**src/rtl/ifid_branch_unit.sv**
```systemverilog
// IF/ID pipeline register with decode-stage branch/jump resolution and architectural delay slot.
// Optional macro EXT_BRANCH_EN adds blez/bgtz/bltz/bgez decoding.
module ifid_branch_unit #(
    parameter logic [31:0] INIT_PC   = 32'h0000_3000,
    parameter logic [31:0] NOP_INSTR = 32'h0000_0000
) (
    input  logic        Clock,
    input  logic        Reset,
    input  logic        Enable,
    input  logic [31:0] Instr_F,
    input  logic [31:0] PC4_F,
    input  logic [31:0] RS_Data,
    input  logic [31:0] RT_Data,
    output logic [31:0] Instr_D,
    output logic [31:0] PC4_D,
    output logic [31:0] PC8_D,
    output logic        Valid_D,
    output logic        Delay_Slot_D,
    output logic        Branch_Jump,
    output logic [31:0] PC_Update,
    output logic        CT_Err_D
);

    localparam logic [31:0] RESET_PC4 = INIT_PC + 32'd4;

    localparam logic [5:0] OP_SPECIAL = 6'b000000;
    localparam logic [5:0] OP_J       = 6'b000010;
    localparam logic [5:0] OP_JAL     = 6'b000011;
    localparam logic [5:0] OP_BEQ     = 6'b000100;
    localparam logic [5:0] OP_BNE     = 6'b000101;
    localparam logic [5:0] FN_JR      = 6'b001000;
    localparam logic [5:0] FN_JALR    = 6'b001001;
`ifdef EXT_BRANCH_EN
    localparam logic [5:0] OP_REGIMM  = 6'b000001;
    localparam logic [5:0] OP_BLEZ    = 6'b000110;
    localparam logic [5:0] OP_BGTZ    = 6'b000111;
`endif

    logic [5:0]  op;
    logic [5:0]  funct;
    logic [31:0] br_target;
    logic [31:0] j_target;
    logic        is_ct;
    logic        decoded_take;
    logic [31:0] target;

    // Enable is the only flow control: 1 advances F->D, 0 freezes every register.
    // There is no ready back-pressure; fetch is gated by the same Enable.
    always_ff @(posedge Clock) begin
        if (Reset) begin
            Instr_D      <= NOP_INSTR;
            PC4_D        <= RESET_PC4;
            Valid_D      <= 1'b0;
            Delay_Slot_D <= 1'b0;
        end else if (Enable) begin
            Instr_D      <= Instr_F;
            PC4_D        <= PC4_F;
            Valid_D      <= 1'b1;
            Delay_Slot_D <= Branch_Jump;
        end
    end

    assign op        = Instr_D[31:26];
    assign funct     = Instr_D[5:0];
    assign PC8_D     = PC4_D + 32'd4;
    assign br_target = PC4_D + {{14{Instr_D[15]}}, Instr_D[15:0], 2'b00};
    assign j_target  = {PC4_D[31:28], Instr_D[25:0], 2'b00};

    always_comb begin
        is_ct        = 1'b0;
        decoded_take = 1'b0;
        target       = PC8_D;
        case (op)
            OP_BEQ: begin
                is_ct        = 1'b1;
                decoded_take = (RS_Data == RT_Data);
                target       = br_target;
            end
            OP_BNE: begin
                is_ct        = 1'b1;
                decoded_take = (RS_Data != RT_Data);
                target       = br_target;
            end
            OP_J, OP_JAL: begin
                is_ct        = 1'b1;
                decoded_take = 1'b1;
                target       = j_target;
            end
            OP_SPECIAL: begin
                if (funct == FN_JR || funct == FN_JALR) begin
                    is_ct        = 1'b1;
                    decoded_take = 1'b1;
                    target       = RS_Data;
                end
            end
`ifdef EXT_BRANCH_EN
            // Signed compares against zero reduce to the sign bit plus a zero test.
            OP_BLEZ: begin
                is_ct        = 1'b1;
                decoded_take = RS_Data[31] | (RS_Data == 32'd0);
                target       = br_target;
            end
            OP_BGTZ: begin
                is_ct        = 1'b1;
                decoded_take = ~RS_Data[31] & (RS_Data != 32'd0);
                target       = br_target;
            end
            OP_REGIMM: begin
                if (Instr_D[20:16] == 5'b00000) begin
                    is_ct        = 1'b1;
                    decoded_take = RS_Data[31];
                    target       = br_target;
                end else if (Instr_D[20:16] == 5'b00001) begin
                    is_ct        = 1'b1;
                    decoded_take = ~RS_Data[31];
                    target       = br_target;
                end
            end
`endif
            default: ;
        endcase
    end

    // A transfer sitting in a delay slot is flagged, never taken.
    assign Branch_Jump = decoded_take & Valid_D & ~Delay_Slot_D;
    assign PC_Update   = target;
    assign CT_Err_D    = Valid_D & Delay_Slot_D & is_ct;

endmodule
```
**config.mk**
```make
export PLATFORM = asap7
export DESIGN_NAME = ifid_branch_unit
export DESIGN_NICKNAME = d
export VERILOG_FILES = /design/src/rtl/ifid_branch_unit.sv
export SDC_FILE = /design/constraint.sdc
export NUM_CORES = 1
export LEC_CHECK = 0
export BUFFER_PORTS_ARGS = -buffer_cell BUFx3_ASAP7_75t_R
export CORE_UTILIZATION = 40
export CORNER = BC
export DETAILED_ROUTE_END_ITERATION = 10
export PLACE_DENSITY = 0.76
export REMOVE_ABC_BUFFERS = 1
export SLEW_MARGIN = 20
export SYNTH_ARGS = -nofsm -noshare
export SYNTH_HDL_FRONTEND = slang
export SYNTH_SLANG_ARGS = --single-unit
```
**constraint.sdc**
```tcl
# times in ps, capacitances in fF
create_clock -name Clock -period 630 [get_ports Clock]
set_input_delay 0 -clock Clock [delete_from_list [all_inputs] [get_ports Clock]]
set_output_delay 0 -clock Clock [all_outputs]
set_load 2 [all_outputs]
```
Word-level counts from Yosys, hierarchy flattened. Index checks and enable logic that the tools add are counted.

Bitwise logic cells: 5. Add/sub/neg operators: 2. Equal/unequal tests: 8. Mux-type cells: 5. Reduce and logical (&&, ||, !) cells: 5.

Operators by type and width (number): 32-bit one-hot mux with 3 select lines (1); 32-bit by 3-bit adder with 32-bit output (second input constant) (1); 32-bit adder (1); 32-bit equality test (1); 32-bit 2-to-1 mux (1); 32-bit inequality test (1); 6-bit by 2-bit equality test with 1-bit output (second input constant) (2); 6-bit by 3-bit equality test with 1-bit output (second input constant) (2); 6-bit by 4-bit equality test with 1-bit output (second input constant) (2); 6-bit logical NOT (1); 1-bit AND (4); 1-bit one-hot mux with 4 select lines (1); 2-bit OR reduction (2); 4-bit OR reduction (1); 1-bit one-hot mux with 2 select lines (1); 1-bit logical OR (1); 1-bit 2-to-1 mux (1); 1-bit NOT (1).

Output and inout port bits: 132. Register bits after elaboration: 66. Bits of input ports: 131.

Longest topological paths before layout. Gate-level depths: netlist (run 1).

Word-level depth: 6. Depth in mapped cells: 11.

Worst setup path after synthesis (run 1). Ideal clock, no wire load.

Path kind: register to output. From: reg PC4_D[2]. To: out PC_Update[31]. Required time: 630.0 ps. Stages on the path, launching flop included: 11. Slack: 292.7 ps. Arrival time: 337.3 ps. Path through: DFFHQNx1 BUFx3 OR5x1 OR4x1 OR5x1 BUFx3 OR4x1 OR4x1 OR4x1 XNOR2x1 AO211x2.

Cells in the longest elaborated chain, start to end: 3.

Ends and longest elaborated chain: start: declaration (RTL line 15) `output logic [31:0] PC4_D,`; start signal: assignment (RTL line 52) `PC4_D <= RESET_PC4;`; start signal: assignment (RTL line 57) `PC4_D <= PC4_F;`; 32-bit by 3-bit adder with 32-bit output * (RTL line 65) `assign PC8_D = PC4_D + 32'd4;`; via PC8_D[31] (RTL line 16) `output logic [31:0] PC8_D,`; 32-bit 2-to-1 mux (RTL line 90) `if (funct == FN_JR || funct == FN_JALR) begin`; 32-bit one-hot mux with 3 select lines * (RTL line 73) `case (op)`; end: declaration (RTL line 20) `output logic [31:0] PC_Update,`.

The timed path passes the listed nets; every way through them passes the cells marked *.

Worst setup path after layout (run 1).
From: reg PC4_D[2]. To: out PC_Update[28].

Cells in the longest elaborated chain, start to end: 3.

Ends and longest elaborated chain (RTL line): 32-bit by 3-bit adder with 32-bit output (65); 32-bit 2-to-1 mux (90); 32-bit one-hot mux with 3 select lines * (73).

Every way passes the cells marked *; elsewhere a longest branch is shown, timed or not.

==> flow_summary.toml, run 1 <==
[power]
p_int_mw = 0.411
clockPowerShare_pct = 20.6
pwr-share-comb_pct = 47.9
p_per_area_nw_per_um2 = 4740
vdd_ir_drop_max_v = 0.00151
pwr-share-seq_pct = 31.5
power_switching_mw = 0.208
p_leak_nw = 90.2
finalPower_mw = 0.620
switching_share_pct = 33.6

[global_routing]
grt_max_degree = 83
grt-ovfl-total = 0
grtUsageTotal_pct = 12.1
grt_pass1_wl_um = 4610
grt_pass1_vias = 8638

[critical_path]
required_ps = 630
cp-end-kind = "output pin"
crit_slowest_cell = "DFFHQNx1"
critPathKind = "flip-flop to output pin"
reg2reg_to = "Delay_Slot_D"
cp_num_buf_inv = 1
cp_cell_sequence = "OR5x1 > OR4x1 > OR5x1 > OR4x1 > OR4x1 > XNOR2x1 > AO222x2 > AO21x1 > BUFx3"
arrival_ps = 430
worstRegToRegCells = 6
cp_top_family = "simple AND/OR/NAND/NOR gates"
critical_path.max_stage_delay_ps = 63
ff2ff_setup_slack_ps = 332
crit_path_start_kind = "flip-flop"
cpMostUsedCell = "OR4x1"
worstPathMaxFanout = 10
rr_startpoint = "Instr_D[5]"

[final_layout]
insertedDiodeCount = 0
drive_above_1_share_pct = 65.6
area_delta_synth_final_pct = 39.7
fin_cells = 1291
final_cell_mix = "265 x BUFx3, 198 x BUFx2, 85 x INVx1"
nets = 1307
fin_util_pct = 56.8
final_common_cell = "BUFx3"

[worst_hold_path]
hold_depth = 5
hp-start = "Enable"
min_to = "Valid_D"
hold_path_class = "input pin to flip-flop"

[timing]
holdWs_ps = 3.55
hold_viol_final = 0
setup_viol = 0
finalCriticalPeriod_ps = 430
fin_crit_sh_pct = 68.3
tns_ps = 0
clock_skew_ps = 3.18
slew_headroom_pct = 31.0
tightest_slew_ps = 221
grt_setup_unrepaired = "no"
slew_viol_final = 0
fmaxAchievable_ghz = 2.32

[synthesis]
yosys-top-cells-area = "DFFHQNx1 21%, XNOR2x2 9.9%, XOR2x2 8.9%"
synth_compound_area_share_pct = 28.3
ys_seq_area_share_pct = 20.6
ys_types = 37
ys_warn_count = 1
async_flop_share_pct = 0
yosysTopAreaCellShare_pct = 20.6
postSynthAreaPerCell_um2 = 0.121
synth-seq-cells = 66
synth_ff_type = "DFFHQNx1"
synthAdderAreaFrac_pct = 0.778
synth_cells = 775
synth_xor_xnor_area_share_pct = 19.4
synth_comb_area_leader = "compound AO/OA/AOI/OAI gates"
synth_simple_gate_area_share_pct = 21.1
synth_area_leader_cell = "DFFHQNx1"
syn_area_um2 = 93.6

[routing]
drt_iter0_markers = 184
firstDrtPassIters = 4
wl_m4_um = 370
drc_errors = 0
dr.max_layer_used = "M5"
wl_per_cell_um = 2.38
num_vias = 9464
routed_via_density = 7.33
antenna_left = 0
m2Wirelength_um = 1090
m3WireLength_um = 1470
totalWireLength_um = 3080

[placed_design]
placed_cells = 1078
hpwlAfterDp_um = 2320
place_congestion = 0.594
port_buffers = 262

[floorplanning]
die_w_um = 17.3
ioPinCount = 263
start_util_pct = 40.7
die_area_um2 = 299
die_h_um = 17.3
fp-row-count = 56
core_um2 = 230

[run_status]
status = "complete, no violations"

[clock_tree]
clkLatencyLatePin_ps = 49
cts_root_buf = "BUFx4"
clock_sinks = 66
path_clk_slew_ps = 19
clockBufferDepth = 2
cts_tree = "built"
htreeDepth = 3
cts-buffers-inserted = 9

[flow_run]
cap_viol_max_count = 0
-- registers in the layout (all words and copies together), names as in the netlist --
register and flops:
Valid_D 1, Delay_Slot_D 1, PC4_D 32, Instr_D 32
-- cell usage after synthesis (10+ instances only) --
| master | number |
|---|---|
| OA211x2 | 70 |
| XNOR2x2 | 58 |
| OAI21x1 | 10 |
| AND2x2 | 20 |
| NAND2x1 | 83 |
| AO21x1 | 44 |
| OA21x2 | 28 |
| NOR2x1 | 10 |
| BUFx2 | 69 |
| OR2x2 | 19 |
| DFFHQNx1 | 66 |
| AO222x2 | 28 |
| OR4x1 | 22 |
| OR3x1 | 27 |
| XOR2x2 | 52 |
| INVx1 | 86 |
-- cell type report --
type	instances	area [um2]
Clock buffer	12	1.50
Timing Repair Buffer	463	37.6
Tap cell	112	3.27
Inverter	86	3.79
Clock inverter	3	0.248
Multi-Input combinational cell	549	65.1
Fill cell	1244	99.4
Sequential cell	66	19.2
-- worst min-delay path: cells and delay by family --
kind,cells,cell delay (ps)
buffers and inverters,4,49
AO/OA/AOI/OAI,1,15
-- cells by family (layout without fill, tap and decap cells) --
kind of cell,Yosys count,count (layout)
xor gates and xnor gates,113,113
adders and majority gates,5,5
AOI/OAI and AO/OA,217,217
buffers and inverters,160,564
DFF,66,66
and+or+nand+nor,214,214
-- worst max-delay path by stage --
stage,start,end,slack (ps),depth (start not counted)
3_3_place_gp,PC4_D[2],PC_Update[28],263,9
3_5_place_dp,PC4_D[2],PC_Update[28],259,9
4_1_cts,PC4_D[2],PC_Update[28],203,9
6_report,PC4_D[2],PC_Update[28],200,9
2_1_floorplan,Enable,PC4_D[12],262,3
5_1_grt,PC4_D[2],PC_Update[28],192,9
-- stage by stage --
step	worst slack, ps	instance area, um2
after floorplan	262	88.2
after global placement	263	115
after detailed placement	259	115
after CTS	203	131
after global routing	192	131
final	200	131
-- what timing repair did --
item / CTS / global route
setup buffers: 0 / 0
hold endpoints to repair: 65 / 0
hold buffers: 198 / 0
resized for setup: 0 / 0
-- power groups by stage --
stage / Combinational, mW / Clock [mW] / Sequential, mW
floorplan: 0.185 / 0 / 0.197
global route: 0.306 / 0.133 / 0.196
finish: 0.297 / 0.128 / 0.195
CTS: 0.295 / 0.128 / 0.195
detailed placement: 0.265 / 0 / 0.200
global placement: 0.265 / 0 / 0.200
-- routing by layer --
layer,vias up,track usage [%]
M7,-,0
M6,0,0
M5,0,3.99
M4,168,3.95
M3,770,24.2
M2,5003,27.0
M1,3523,-
(Power assumes the default switching activity.)
==> inputs of run 2 (changes only) <==
Settings changed: ABC_AREA set to 1, PLACE_DENSITY 0.76 to 0.77.
Clock period 630 ps to 360 ps, I/O delays scaled along.
==> run 2 against run 1 <==
  * Flip-flop and latch count did not move
  * Non-clock buffer count is 71 higher
  * Cell count rose by 19%
  * Critical path type unchanged
  * Largest cell class unchanged
  * Critical path depth grew 4
  * Worst hold slack better by 6.7 ps
  * Worst setup slack lost 160 ps
==> flow_summary.toml, run 2 <==
[run_status]
status = "complete, no violations"

[synthesis]
ys_warn_count = 1
synth_area_leader_cell = "DFFHQNx1"
async_flop_share_pct = 0
synth_cells = 917
synth-seq-cells = 66
synth_commonest_cells = "142 x OA21x2, 120 x INVx1, 80 x NAND2x1"
postSynthAreaPerCell_um2 = 0.117
yosys-top-cells-area = "DFFHQNx1 18%, OA21x2 14%, XOR2x2 8.5%"
yosysMostFrequentCell = "OA21x2"
synth_ff_type = "DFFHQNx1"
ys_seq_area_share_pct = 17.9
yosysTopAreaCellShare_pct = 17.9
syn_area_um2 = 107
ys_types = 44

[critical_path]
cp_top_family = "simple AND/OR/NAND/NOR gates"
cp_cell_sequence = "NOR2x1 > FAx1 > INVx1 > NAND2x1 > OAI21x1 > NAND2x1 > NAND2x1 > AOI21x1 > INVx1 > AOI21x1 > AND2x2 > OAI21x1 > BUFx3"
worstPathMaxFanout = 8
required_ps = 360
arrival_ps = 324
critPathKind = "flip-flop to output pin"
cp-end-kind = "output pin"
crit_path_start_kind = "flip-flop"
cp_num_buf_inv = 3
crit_slowest_cell = "DFFHQNx1"
critical_path.max_stage_delay_ps = 65
cpMostUsedCell = "NAND2x1"

[flow_run]
cap_viol_max_count = 0

[power]
p_per_area_nw_per_um2 = 8310
p_leak_nw = 102
power_switching_mw = 0.426
p_int_mw = 0.838
pwr-share-comb_pct = 47.0
finalPower_mw = 1.26
vdd_ir_drop_max_v = 0.00429
clockPowerShare_pct = 27.5
switching_share_pct = 33.7
pwr-share-seq_pct = 25.6

[final_layout]
fin_cells = 1537
top_regs = "Instr_D x32, PC4_D x32"
nets = 1544
insertedDiodeCount = 0
area_delta_synth_final_pct = 41.9
final_cell_mix = "272 x BUFx3, 261 x BUFx2, 142 x OA21x2"
fin_util_pct = 57.6
fin_area_um2 = 152
nFillCells = 1392
drive_above_1_share_pct = 61.2
seq_area_um2 = 19.2
final_common_cell = "BUFx3"
multi_input_area_um2 = 76.4

[routing]
antenna_left = 0
routed_via_density = 6.68
m2Wirelength_um = 1170
wl_m4_um = 360
num_vias = 10274
wl_per_cell_um = 2.15
drc_errors = 0
totalWireLength_um = 3310
firstDrtPassIters = 4
m3WireLength_um = 1620
drt_iter0_markers = 93

[clock_tree]
cts_setup_buffers = 0
cts-buffers-inserted = 9
cts_root_buf = "BUFx4"
cts_tree = "built"
clkLatencyLatePin_ps = 49
cts_resized = 0
htreeDepth = 3
path_clk_slew_ps = 20
clock_sinks = 66
clockBufferDepth = 2

[timing]
clock_skew_ps = 2.37
slew_headroom_pct = 49.3
finalCriticalPeriod_ps = 324
grt_setup_unrepaired = "no"
fin_crit_sh_pct = 90.0
setup_ws_ps = 35.9
slew_viol_final = 0
setup_viol = 0
holdWs_ps = 10.2
fmaxAchievable_ghz = 3.09
tns_ps = 0
tightest_slew_ps = 162
hold_viol_final = 0

[placed_design]
placed_cell_area_um2 = 130
placed_cells = 1260
place_congestion = 0.633
port_buffers = 262
hpwlAfterDp_um = 2490
post-place-ws_ps = 94.1

[floorplanning]
start_util_pct = 40.6
fp-row-count = 60
die_w_um = 18.4
ioPinCount = 263
die_area_um2 = 338
core_um2 = 264
die_h_um = 18.4

[worst_hold_path]
hold_path_class = "input pin to flip-flop"

[global_routing]
grt_max_degree = 46
grtUsageTotal_pct = 11.7
grt_pass1_wl_um = 5070
grt_pass1_vias = 9972
grt-ovfl-total = 0
[run 2: changes by cell type after synthesis, sizes merged, moves of 54 or more]
cell   delta
OA21    +114
AOI21    +74
NOR2     +69
OA211    -69
OAI21    +58
INV      +54
[run 2: final timing paths]
check,slack [ps],endpoint,startpoint,cells past startpoint
min,10,PC4_D[23],PC4_F[23],6
min reg2reg,56,Valid_D,Valid_D,2
max,36,PC_Update[30],PC4_D[2],13
max reg2reg,103,Delay_Slot_D,Instr_D[31],8
[run 2: power by group through the flow]
stage	Sequential [mW]	Clock (mW)	Combinational [mW]
detailed placement	0.332	0	0.524
global route	0.324	0.358	0.616
global placement	0.332	0	0.521
floorplan	0.330	0	0.362
CTS	0.323	0.350	0.590
finish	0.323	0.347	0.593
[run 2: final cells by class]
type | count | share of cell area [%]
Multi-Input combinational cell | 660 | 50.2
Timing Repair Buffer | 534 | 28.2
Sequential cell | 66 | 12.6
Inverter | 141 | 4.57
Tap cell | 120 | 2.30
Clock buffer | 15 | 1.93
Clock inverter | 1 | 0.0671
[run 2: what timing repair did]
item,4_1_cts,5_1_grt
endpoints found under the hold margin,65,5
hold buffers,256,5
endpoints found under the setup margin,0,0
[run 2: worst reg2reg max path, stage by stage (launching register included)]
cell,delay [ps]
DFFHQNx1,42
AND3x1,25
AND3x1,20
BUFx3,26
INVx1,71
AOI21x1,29
OAI21x1,14
AOI21x1,10
BUFx2,16
[run 2: routing by layer]
metal / track usage, % / vias up / part of all wire, %
M5: 3.62 / 2 / 4.6
M3: 24.3 / 678 / 49
M1: - / 3983 / -
M7: 0 / - / 0
M6: 0 / 0 / 0
M2: 25.3 / 5464 / 36
M4: 3.74 / 147 / 11
[run 2: cell families (layout without fill, tap and decap cells)]
group / Yosys count / after routing / synth area share, %
XOR/XNOR: 105 / 105 / 15.7
flip-flops: 66 / 66 / 17.9
adder cells (fa/ha/maj): 5 / 5 / 0.680
AND/OR/NAND/NOR: 216 / 216 / 20.6
AO/OA/AOI/OAI: 334 / 334 / 34.2
buffers and inverters: 191 / 691 / 10.8
==> inputs of run 3 (changes only) <==
Settings changed: ABC_AREA 1 to unset, PLACE_DENSITY 0.77 to 0.78.
==> run 3 against run 2 <==
  * Sequential share of layout area rose by 1.7 points
  * Critical path type unchanged
  * Core utilization increased by 0.65 points
  * Worst hold slack worse by 6.0 ps
  * Global-route usage grew 0.59 points
==> flow_summary.toml, run 3 (same netlist as run 1, synthesis figures left out) <==
[run_status]
status = "complete, no violations"

[routing]
antenna_left = 0
num_vias = 9464
wl_per_cell_um = 2.36
routed_via_density = 7.16
m2Wirelength_um = 1040
drc_errors = 0
wl_m4_um = 392
totalWireLength_um = 3120
firstDrtPassIters = 4
m3WireLength_um = 1510
drt_iter0_markers = 253

[critical_path]
worstRegToRegCells = 6
critical_path.max_stage_delay_ps = 40
cp_cell_sequence = "OR5x1 > OR4x1 > OR5x1 > BUFx3 > OR3x2 > OR4x1 > XNOR2x2 > AO222x2 > AO21x1 > BUFx3"
reg2reg_to = "Delay_Slot_D"
required_ps = 360
arrival_ps = 355
ff2ff_setup_slack_ps = 153
cp-end-kind = "output pin"
rr_startpoint = "Instr_D[28]"
crit_path_start_kind = "flip-flop"
critPathKind = "flip-flop to output pin"
crit_slowest_cell = "DFFHQNx1"
worstPathMaxFanout = 5

[power]
p_per_area_nw_per_um2 = 8400
pwr-share-comb_pct = 48.0
pwr-share-seq_pct = 29.1
power_switching_mw = 0.362
p_int_mw = 0.764
switching_share_pct = 32.2
clockPowerShare_pct = 22.9
p_leak_nw = 94.3
vdd_ir_drop_max_v = 0.00266

[final_layout]
fin_cells = 1322
drive_above_1_share_pct = 66.8
final_cell_mix = "293 x BUFx3, 198 x BUFx2, 84 x INVx1"
final_common_cell = "BUFx3"
fin_area_um2 = 134
area_delta_synth_final_pct = 43.2
fin_util_pct = 58.2
nets = 1337
top_regs = "Instr_D x32, PC4_D x32"
insertedDiodeCount = 0

[clock_tree]
cts-buffers-inserted = 9
path_clk_slew_ps = 18
htreeDepth = 3
clkLatencyLatePin_ps = 49
clockBufferDepth = 2
clock_sinks = 66
cts_root_buf = "BUFx4"
cts_tree = "built"

[floorplanning]
ioPinCount = 263
fp-row-count = 56
core_um2 = 230
start_util_pct = 40.7
die_area_um2 = 299
die_h_um = 17.3
die_w_um = 17.3

[global_routing]
grt_util_m4_pct = 5.14
use_m2_pct = 25.2
use_m3_pct = 25.2
grt_pass1_wl_um = 4670
busiest_layer = "M3"
grt_pass1_vias = 9007
grtUsageTotal_pct = 12.3
grt_max_degree = 76
grt-ovfl-total = 0

[timing]
tns_ps = 0
hold_viol_final = 0
clock_skew_ps = 3.11
setup_viol = 0
tightest_slew_ps = 196
finalCriticalPeriod_ps = 355
fmaxAchievable_ghz = 2.82
fin_crit_sh_pct = 98.6
slew_viol_final = 0
slew_headroom_pct = 38.9
grt_setup_unrepaired = "yes"

[placed_design]
placed_cell_area_um2 = 116
placed_cells = 1098
place_congestion = 0.583
port_buffers = 262
hpwlAfterDp_um = 2350

[flow_run]
cap_viol_max_count = 0

[worst_hold_path]
hold_depth = 5
hold_path_class = "input pin to flip-flop"
hp-start = "Reset"
min_to = "PC4_D[13]"
run 3: worst max path at each step:
| stage | slack, ps | to | from | depth (start not counted) |
|---|---|---|---|---|
| final | 5 | PC_Update[24] | PC4_D[6] | 10 |
| after global routing | -3 | PC_Update[23] | PC4_D[6] | 10 |
| after CTS | 2 | PC_Update[24] | PC4_D[2] | 10 |
| after detailed placement | 34 | PC_Update[31] | PC4_D[6] | 9 |
| after global placement | 36 | PC_Update[31] | PC4_D[6] | 9 |
| after floorplan | -8 | PC4_D[12] | Enable | 3 |
run 3: area by class of cell:
type	instances	area, um2
Multi-Input combinational cell	549	65.2
Clock inverter	2	0.146
Inverter	86	3.81
Timing Repair Buffer	493	40.4
Sequential cell	66	19.3
Fill cell	1187	96.2
Tap cell	112	3.27
Clock buffer	14	2.01
run 3: critical path, delay by kind of cell (launching register included):
| kind | cells | cell delay [ps] |
|---|---|---|
| buf+inv | 2 | 34 |
| simple gates | 5 | 165 |
| compound gates | 2 | 45 |
| flops | 1 | 40 |
| xor+xnor | 1 | 21 |
run 3: power by group through the flow:
stage               Clock (mW)  Sequential, mW  Combinational (mW)
finish                   0.258           0.328               0.541
global route             0.269           0.329               0.558
CTS                      0.259           0.328               0.537
detailed placement           0           0.337               0.485
global placement             0           0.336               0.483
floorplan                    0           0.345               0.323
run 3: repair_timing:
action / 4_1_cts / 5_1_grt
pin swaps: 4 / 9
setup buffers: 3 / 8
setup endpoints to repair: 10 / 4
endpoints found under the hold margin: 65 / 0
resized for setup: 2 / 4
hold buffers: 197 / 0
run 3: through the flow:
step | worst slack [ps] | hold WS [ps] | total power [mW]
2_1_floorplan | -7.70 | 1.98 | 0.668
3_3_place_gp | 35.6 | 17.1 | 0.819
3_5_place_dp | 34.1 | 17.1 | 0.821
4_1_cts | 2.33 | 1.69 | 1.12
5_1_grt | -2.73 | 1.87 | 1.16
6_report | 5.09 | 4.19 | 1.13
run 3: per-layer routing:
layer	part of all wire (%)	vias to the layer above
M2	33	4921
M1	-	3584
M6	0	0
M7	0	-
M4	13	194
M3	48	765
M5	5.7	0
